===== config.mk =====
export PLATFORM = ihp-sg13g2
export DESIGN_NAME = tpdf_dither
export DESIGN_NICKNAME = d
export VERILOG_FILES = /design/src/rtl/tpdf_dither.sv
export SDC_FILE = /design/constraint.sdc
export NUM_CORES = 1
export LEC_CHECK = 0
export ABC_AREA = 1
export CAP_MARGIN = 40
export CORE_MARGIN = 20
export CORE_UTILIZATION = 40
export CTS_CLUSTER_SIZE = 6
export DETAILED_ROUTE_END_ITERATION = 6
export DONT_BUFFER_PORTS = 1
export GPL_TIMING_DRIVEN = 0
export PLACE_DENSITY_LB_ADDON = 0.08
export SYNTH_ARGS = -nofsm -noshare
export SYNTH_HDL_FRONTEND = slang
export SYNTH_SLANG_ARGS = --single-unit
export TNS_END_PERCENT = 10

===== constraint.sdc =====
create_clock -name clk -period 5.5 [get_ports clk]
set_input_delay 0.825 -clock clk [delete_from_list [all_inputs] [get_ports clk]]
set_output_delay 0.825 -clock clk [all_outputs]
set_load 0.03 [all_outputs]

===== src/rtl/tpdf_dither.sv =====
// tpdf_dither: requantizes a signed sample stream to a narrower width using TPDF
// dither, round-half-up, optional first-order error feedback and output saturation.
module tpdf_dither #(
  parameter int INPUT_WIDTH   = 32,
  parameter int OUTPUT_WIDTH  = 24,
  parameter int RANDOM_WIDTH  = 32,
  parameter int NOISE_SHAPING = 0
) (
  input  logic                    clk,
  input  logic                    rst_n,
  input  logic [RANDOM_WIDTH-1:0] random_in,
  input  logic                    dither_en,
  input  logic [INPUT_WIDTH-1:0]  s_data,
  input  logic                    s_valid,
  output logic                    s_ready,
  output logic [OUTPUT_WIDTH-1:0] m_data,
  output logic                    m_valid,
  input  logic                    m_ready,
  output logic                    clip
);

  localparam int D  = INPUT_WIDTH - OUTPUT_WIDTH;
  localparam int SW = INPUT_WIDTH + 3;

  localparam logic signed [SW-1:0] HALF     = SW'(1) <<< (D - 1);
  localparam logic signed [SW-1:0] TPDF_OFS = (SW'(1) <<< D) - SW'(1);
  localparam logic signed [SW-1:0] OUT_MAX  = (SW'(1) <<< (OUTPUT_WIDTH - 1)) - SW'(1);
  localparam logic signed [SW-1:0] OUT_MIN  = -(SW'(1) <<< (OUTPUT_WIDTH - 1));
  localparam logic signed [D:0]    ERR_HALF = (D + 1)'(1) <<< (D - 1);

  if (D < 1 || D > 16) begin : g_bad_width
    $fatal(1, "tpdf_dither: INPUT_WIDTH-OUTPUT_WIDTH must be in 1..16");
  end
  if (RANDOM_WIDTH < 2 * D) begin : g_bad_random
    $fatal(1, "tpdf_dither: RANDOM_WIDTH must be at least 2*(INPUT_WIDTH-OUTPUT_WIDTH)");
  end

  logic [D-1:0]         r1;
  logic [D-1:0]         r2;
  logic signed [SW-1:0] tpdf;
  logic signed [SW-1:0] fb;
  logic signed [SW-1:0] sum;
  logic signed [SW-1:0] q;
  logic signed [D:0]    err;
  logic signed [D:0]    err_next;
  logic                 sat_hi;
  logic                 sat_lo;
  logic                 accept;
  logic                 unused_bits;

  assign s_ready = !m_valid || m_ready;
  assign accept  = s_valid && s_ready;
  assign r1      = random_in[D-1:0];
  assign r2      = random_in[2*D-1:D];

  // The sum is kept three bits wider than the input so dither, rounding offset
  // and feedback can never wrap before the floor shift and saturation.
  always_comb begin
    tpdf = '0;
    if (dither_en) begin
      tpdf = SW'(r1) + SW'(r2) - TPDF_OFS;
    end
    fb       = (NOISE_SHAPING != 0) ? SW'(err) : '0;
    sum      = SW'($signed(s_data)) + tpdf + HALF - fb;
    q        = sum >>> D;
    sat_hi   = q > OUT_MAX;
    sat_lo   = q < OUT_MIN;
    err_next = $signed({1'b0, sum[D-1:0]}) - ERR_HALF;
  end

  assign unused_bits = ^{random_in, sum, q, err_next};

  // Single output register; a clipped sample resets the feedback error so a
  // saturation event cannot be smeared into the following samples.
  always_ff @(posedge clk or negedge rst_n) begin
    if (!rst_n) begin
      m_valid <= 1'b0;
      m_data  <= '0;
      clip    <= 1'b0;
      err     <= '0;
    end else if (accept) begin
      m_valid <= 1'b1;
      clip    <= sat_hi || sat_lo;
      if (sat_hi) begin
        m_data <= OUT_MAX[OUTPUT_WIDTH-1:0];
      end else if (sat_lo) begin
        m_data <= OUT_MIN[OUTPUT_WIDTH-1:0];
      end else begin
        m_data <= q[OUTPUT_WIDTH-1:0];
      end
      if (NOISE_SHAPING != 0) begin
        err <= (sat_hi || sat_lo) ? '0 : err_next;
      end
    end else if (m_ready) begin
      m_valid <= 1'b0;
    end
  end

endmodule


### Word level (Yosys, flattened, before mapping)

Index checks and enable logic that the tools add are counted.

* bits in registers: 26
* input bits: 69
* output and inout port bits: 27
* word-level logic and storage cells: 19

* add/subtract/negate cells: 4
* order comparisons: 2
* multiplexer cells: 5
* reductions and logical operators: 5

Operator list (count)
* 24-bit two-way mux: 2
* 32-bit by 35-bit adder with 35-bit output: 1
* 35-bit by 9-bit adder with 35-bit output (second input constant): 1
* 35-bit two-way mux: 1
* 27-bit by 24-bit > comparator with 1-bit output (second input constant): 1
* 27-bit by 24-bit less-than comparator with 1-bit output (second input constant): 1
* 9-bit by 8-bit subtractor with 10-bit output (second input constant): 1
* 8-bit by 8-bit adder with 9-bit output: 1
* 1-bit logical OR: 2
* 1-bit two-way mux: 2
* 2-bit nonzero test: 1
* 1-bit logical AND: 1
* 1-bit zero test: 1

### Longest topological paths before layout

Gate-level depths: netlist of the first run.

* word-level depth: 8
* mapped depth: 44
* depth with buffers taken out: 43

### Worst setup path after synthesis of the first run

No wires, ideal clock.

* path type: input -> register
* start point: in random_in[0]
* end point: reg m_data[15]
* arrival: 3.315 ns
* slack: 2.069 ns
* stages on the path: 39
* cell sequence: nor2_2 > o21ai_1 > nand2_2 > nand2_2 > nand2_2 > nand2_2 > nand2_2 > nand2_2 > nand2_2 > nand2_2 > inv_4 > nand2_2 > nand3_1 > nand3_1 > buf_4 > nor2_1 > xor2_1 > nand4_1 > [... 3 more ...] > nand2_2 > nand2_2 > nand2_2 > nand2_2 > nand2_1 > nand2_2 > nand2_2 > nand2_2 > nand2_2 > nand2_2 > nand2_2 > a21oi_1 > xnor2_1 > nand2_1 > nand2_2 > buf_4 > nand2_2 > nand2_2

* cells in the longest elaborated chain, start to end: 8

Ends and longest elaborated chain
* from (decl): line 11 `input logic [RANDOM_WIDTH-1:0] random_in,`
* 8-bit by 8-bit adder with 9-bit output *: line 61 `tpdf = SW'(r1) + SW'(r2) - TPDF_OFS;`
* 9-bit by 8-bit subtractor with 10-bit output *: line 61
* 35-bit two-way mux *: line 60 `if (dither_en) begin`
* 32-bit by 35-bit adder with 35-bit output *: line 64 `sum = SW'($signed(s_data)) + tpdf + HALF - fb;`
* 35-bit by 9-bit adder with 35-bit output *: line 64
* 27-bit by 24-bit less-than comparator with 1-bit output: line 67 `sat_lo = q < OUT_MIN;`
* 24-bit two-way mux: line 86 `end else if (sat_lo) begin`
* 24-bit two-way mux *: line 84 `if (sat_hi) begin`
* to (signal assigned): line 85 `m_data <= OUT_MAX[OUTPUT_WIDTH-1:0];`
* to (signal assigned): line 87 `m_data <= OUT_MIN[OUTPUT_WIDTH-1:0];`
* to (signal assigned): line 89 `m_data <= q[OUTPUT_WIDTH-1:0];`
* to (decl): line 16 `output logic [OUTPUT_WIDTH-1:0] m_data,`

Every way passes the cells marked *; elsewhere a longest branch is shown, timed or not.
A chain may end at the register's enable or synchronous reset.

### Final worst setup path of the first run

* start point: in random_in[0]
* end point: reg clip

* cells in the longest elaborated chain, start to end: 7

Ends and longest elaborated chain
* 8-bit by 8-bit adder with 9-bit output *: line 61
* 9-bit by 8-bit subtractor with 10-bit output *: line 61
* 35-bit two-way mux *: line 60
* 32-bit by 35-bit adder with 35-bit output *: line 64
* 35-bit by 9-bit adder with 35-bit output *: line 64
* 27-bit by 24-bit > comparator with 1-bit output or 27-bit by 24-bit less-than comparator with 1-bit output (tied branches): line 66, 67
* 1-bit logical OR *: line 83 `clip <= sat_hi || sat_lo;`
* to (signal assigned): line 83
* to (decl): line 19 `output logic clip`

Marked as above.

==> results of run 1 <==
-- area by class of cell --
cell class | instances | share of cell area
plain buffers | 11 | 0.0373
clock buffers | 5 | 0.0141
clock inverters | 2 | 0.00211
inverters | 16 | 0.0183
multi-input cells | 349 | 0.668
flip-flops and latches | 26 | 0.247
repair buffers | 9 | 0.0127
-- stage by stage --
| step | total power, uW | area (um^2) |
|---|---|---|
| after floorplan | 538 | 5010 |
| after global placement | 572 | 5010 |
| after detailed placement | 578 | 5070 |
| after CTS | 655 | 5150 |
| after global routing | 684 | 5150 |
| final | 646 | 5150 |
-- where the power goes --
group          switching (uW)  internal, uW
combinational            91.9          90.0
sequential               69.1           319
clock                    41.0          34.7
total                     202           443
-- logic make-up after synthesis --
logic type / Yosys count / share of synthesized area
DFF: 26 / 0.254
buffers and inverters: 27 / 0.0573
xor gates and xnor gates: 55 / 0.159
and+or+nand+nor: 259 / 0.463
AOI/OAI and AO/OA: 35 / 0.0659
-- layer usage --
metal | vias up | track usage | part of all wire
Metal1 | 1310 | - | -
Metal2 | 953 | 0.136 | 0.52
Metal3 | 16 | 0.0954 | 0.48
Metal4 | 0 | 0 | 0.0060
Metal5 | - | 0 | 0
-- synthesized netlist by cell type --
cell       n  area share
and2_1     3      0.0054
or2_2      2      0.0043
nor2b_2   20       0.051
inv_4      1      0.0022
nand2_2   63        0.14
a22oi_1    3      0.0065
a21o_1     2      0.0051
a21oi_1   10       0.018
nand2b_1  12       0.022
nand2_1   86        0.12
nand4_1    4      0.0087
buf_4      2      0.0058
inv_1     14       0.015
xor2_1    13       0.038
buf_1      3      0.0043
xnor2_1   42        0.12
nor2b_1    4      0.0072
dfrbpq_1  26        0.25
nor2_1    47       0.068
nor2_2     2      0.0043
nand3b_1   2      0.0051
inv_2      1      0.0014
o21ai_1   20       0.036
buf_8      6       0.028
nand3_1   14       0.025
-- registers in the layout, indices dropped and copies added, names as in the netlist --
signal / count
m_valid: 1
m_data: 24
clip: 1
-- worst max-delay path: cells and delay by family --
kind	cells	cell delay, ps
compound gates	2	210
xor+xnor	2	280
buf+inv	6	690
simple gates	29	1870
-- final timing paths --
kind	from	end
worst max-delay path	random_in[0]	clip
worst min-delay path	m_data[0]	m_data[0]
worst max register to register	m_valid	m_data[21]
worst min register to register	m_data[0]	m_data[0]
max in group asynchronous	rst_n	m_data[8]
min in group asynchronous	rst_n	m_data[19]
==> flow_summary_export.csv, run 1 <==
group,metric,value,unit
run_status,outcome,"finished clean",
route,drc,0,
cts,cts_root_buf,"buf_4",
final_layout,final-seq-area,1270,um^2
final_layout,final_common_cell,"nand2_1",
place,place_congestion,0.538,
final_layout,utilization,0.437,
place,dp_cells,411,
cts,cts_tree,"done",
floorplan,top_level_ports,96,
place,dp_hpwl,8220,um
route,drt_iter0_drc,91,
timing,hold_ws,397,ps
logic_synthesis,yosysWarnings,1,
setup_path,slowest_stage,"buf_1",
final_layout,final_nets,487,
setup_path,critPathLaunchType,"input port",
logic_synthesis,synth-seq-cells,26,
timing,worst_pin_slew,249,ps
cts,cts_buffer_depth,2,
timing,grt_setup_unrepaired,"false",
setup_path,path_max_fanout,8,
logic_synthesis,netlist_instances,402,
timing,fin_ws,1700,ps
floorplan,die_w,152,um
run,cap_violations,0,
final_layout,syn_to_final_growth,2.97,%
cts,cts_resized,0,
route,via_per_inst,5.45,
setup_path,end_kind,"flip-flop",
cts,cts_setup_buffers,0,
power,p_leak,0.434,uW
logic_synthesis,synth-seq-area-share,0.254,
global_routing,grt_max_degree,27,
timing,maxSlewHeadroom,0.901,
cts,cts.sinks,26,
global_routing,gr-total-overflow,0,
setup_path,slowest_delay,210,ps
power,cellPowerDensity,125,nW/um^2
cts,numCtsBuffers,5,
floorplan,initial_utilization,0.425,
global_routing,grt_antenna_before_repair,0,
final_layout,mostFrequentLayoutCells,"nand2_1 (86), nand2_2 (63), nor2_1 (47)",
place,post-place-ws,1470,ps
timing,setup_tns,0,ps
timing,fin_worst_skew,5.54,ps
floorplan,num_rows,28,
setup_path,r2r_slack,4020,ps
timing,slew_viol_final,0,
route,vias,2279,
global_routing,grt_first_pass_wirelength,15100,um
route,wl_metal2,4890,um
floorplan,taps,0,
route,antenna_left,0,
timing,drv_fanout,0,
setup_path,critPathRequiredTime,5590,ps
cts,clkSlewWorstSetupHoldPaths,50,ps
logic_synthesis,synthDistinctLibCells,25,
timing,finalHoldViolations,0,
global_routing,grt_usage,0.0568,
final_layout,multiInputGateArea,3450,um^2
setup_path,worst-r2r-cell-count,10,
logic_synthesis,syn_area_per_cell,12.5,um^2
timing,period_share,0.691,
place,io_buffers,0,
route,routed_wirelength,9460,um
timing,setup_viol_count_final,0,
setup_path,crit_arrival,3890,ps
cts,htree_levels,2,
worst_hold_path,hold-path-cell-count,2,
timing,finalCriticalPeriod,3800,ps
floorplan,dieArea,23100,um^2
route,route.metal4.wl,57,um
setup_path,critPathKind,"input port to flip-flop",
global_routing,grt_pass1_vias,2443,
floorplan,coreArea,11800,um^2
final_layout,fillCellCount,776,
final_layout,drive_gt1_frac,0.244,
logic_synthesis,syn_nets,471,
timing,max_freq,263,MHz
route,metal3_length,4520,um
final_layout,diodes,0,
power,irDropWorstVdd,0.00252,V
worst_hold_path,hold_class,"flip-flop to flip-flop",
setup_path,cp_common_cell,"nand2_2",
cts,hold_buffers,0,
logic_synthesis,synth_area,5010,um^2
route,wl_per_cell,22.6,um
cts,clk_latency,200,ps
final_layout,instances_no_fill,418,
floorplan,die_y,152,um
route,dr.pass1.iters,6,
Power figures use the tool's default switching activity.
==> run 2: changes to the inputs <==
==> constraint.sdc (replaced) <==
create_clock -name clk -period 3.35 [get_ports clk]
set_input_delay 0.5025 -clock clk [delete_from_list [all_inputs] [get_ports clk]]
set_output_delay 0.5025 -clock clk [all_outputs]
set_load 0.03 [all_outputs]
==> run 2 against run 1 <==
First-iteration DRC count decreased by 26%. Die area unchanged. Clock skew decreased by 1.8 ps. Sequential power increased by 64%. Global-route usage about the same. Critical path type unchanged. Sequential share of layout area decreased by 1.9 points. Total power increased by 70%. Combinational power increased by 86%. Worst hold slack improved by 0.50 ps. Critical path depth increased by 4.
==> flow_summary_export.csv, run 2 (synthesis gave the netlist of run 1 again) <==
group,metric,value,unit
run_status,outcome,"finished clean",
floorplan,num_rows,28,
worst_hold_path,hold_class,"input port to asynchronous set/reset pin",
global_routing,gr-total-overflow,0,
setup_path,critPathRequiredTime,3440,ps
setup_path,r2r_slack,1940,ps
final_layout,largestRegisters,"m_data: 24 flops, clip: 1 flops, m_valid: 1 flops",
power,combPwrFrac,0.308,
place,dp_cells,411,
floorplan,dieArea,23100,um^2
cts,cts_buffer_depth,2,
power,irDropWorstVdd,0.00714,V
setup_path,reg2reg_from,"m_valid",
final_layout,final_nets,523,
final_layout,final-seq-area,1270,um^2
floorplan,coreArea,11800,um^2
cts,cts_tree,"done",
floorplan,taps,0,
setup_path,critPathLaunch,"random_in[1]",
final_layout,syn_to_final_growth,11.8,%
timing,setup_viol_count_final,0,
setup_path,slowest_stage,"or2_2",
setup_path,cp_common_cell,"nand2_2",
power,p_int,755,uW
cts,clkSlewWorstSetupHoldPaths,50,ps
global_routing,grt_first_pass_wirelength,15200,um
power,cellPowerDensity,196,nW/um^2
timing,finalCriticalPeriod,3160,ps
place,place_congestion,0.538,
final_layout,diodes,0,
timing,finalHoldViolations,0,
cts,numCtsBuffers,5,
route,via_per_inst,5.37,
route,routed_wirelength,9900,um
floorplan,die_w,152,um
power,switching_share,0.313,
final_layout,instances_no_fill,454,
timing,slew_viol_final,0,
timing,drv_fanout,0,
setup_path,worst-r2r-cell-count,8,
run,cap_violations,0,
timing,grt_setup_unrepaired,"true",
final_layout,mostFrequentLayoutCells,"nand2_1 (78), nand2_2 (71), nor2_1 (45)",
global_routing,grt_util_metal4,0,
global_routing,grt_most_used_layer,"Metal2",
final_layout,largest_reg_flops,24,
global_routing,grt_usage,0.0569,
setup_path,critPathKind,"input port to flip-flop",
place,io_buffers,0,
timing,maxSlewHeadroom,0.900,
timing,max_freq,317,MHz
floorplan,initial_utilization,0.425,
power,p_leak,0.414,uW
final_layout,multiInputGateArea,3490,um^2
cts,htree_levels,2,
place,post-place-ws,-361,ps
timing,fin_worst_skew,3.70,ps
setup_path,timing.rr.end,"m_data[2]",
power,power_frac_clock,0.113,
timing,period_share,0.943,
final_layout,fillCellCount,764,
floorplan,top_level_ports,96,
setup_path,critPathLaunchType,"input port",
timing,hold_ws,397,ps
power,power.total,1100,uW
route,drc,0,
place,dp_hpwl,8220,um
timing,worst_pin_slew,250,ps
setup_path,end_kind,"flip-flop",
cts,cts.sinks,26,
route,vias,2439,
timing,setup_tns,0,ps
setup_path,path_max_fanout,6,
route,wl_per_cell,21.8,um
setup_path,slowest_delay,140,ps
global_routing,grt_pass1_vias,2443,
route,dr.pass1.iters,4,
floorplan,die_y,152,um
global_routing,grt_antenna_before_repair,0,
global_routing,grt_use_metal3,0.0953,
global_routing,grtUsagemetal2,0.137,
timing,fin_ws,191,ps
final_layout,final_common_cell,"nand2_1",
route,drt_iter0_drc,67,
power,power_switching,344,uW
final_layout,drive_gt1_frac,0.264,
cts,cts_root_buf,"buf_4",
global_routing,grt_max_degree,27,
route,antenna_left,0,
setup_path,crit_arrival,3240,ps
cts,clk_latency,200,ps
power,pwr-share-seq,0.579,
final_layout,largest_register,"m_data",
-- run 2: changes by cell type in the layout (fill, tap and decap cells not counted), moves of 2 or more --
cell	change
buf_2	+2
buf_16	+2
nor2_1	-2
buf_8	+4
nand2_2	+8
buf_1	+29
nor2_2	+2
nand2_1	-8
-- run 2: layout make-up --
type,count,area share
clock buffers,5,0.0130
multi-input cells,349,0.623
inverters,16,0.0169
flip-flops and latches,26,0.228
clock inverters,2,0.00195
repair buffers,45,0.0814
plain buffers,11,0.0360
-- run 2: how the worst max path moves through the flow --
stage            endpoint  cells after the start
4_1_cts              clip                     42
3_3_place_gp    m_data[2]                     39
6_report       m_data[15]                     43
2_1_floorplan  m_data[15]                     39
3_5_place_dp         clip                     39
5_1_grt         m_data[7]                     43
-- run 2: power groups by stage --
| stage | registers (uW) | logic, uW | clock network [uW] |
|---|---|---|---|
| after floorplan | 626 | 258 | 0 |
| after global placement | 646 | 294 | 0 |
| after detailed placement | 648 | 302 | 0 |
| after CTS | 642 | 306 | 130 |
| after global routing | 647 | 376 | 139 |
| final | 636 | 338 | 125 |
-- run 2: what timing repair did --
action,in CTS,in global routing
hold buffers,0,0
pin swaps,2,14
gates resized for setup,4,26
setup buffers,4,32
endpoints found under the setup margin,19,24
-- run 2: critical path, delay by kind of cell --
family	cells	cell delay [ps]
buffers and inverters	4	330
AOI/OAI and AO/OA	1	130
xor gates and xnor gates	1	130
and+or+nand+nor	37	2150
-- run 2: per-stage QoR --
step | area (um^2) | utilization
finish | 5600 | 0.475
global route | 5600 | 0.475
CTS | 5190 | 0.440
detailed placement | 5070 | 0.430
global placement | 5010 | 0.425
floorplan | 5010 | -
-- run 2: metal layers --
| metal | wire, um | share of wire |
|---|---|---|
| Metal4 | 47 | 0.0047 |
| Metal2 | 5190 | 0.52 |
| Metal5 | 0 | 0 |
| Metal3 | 4660 | 0.47 |
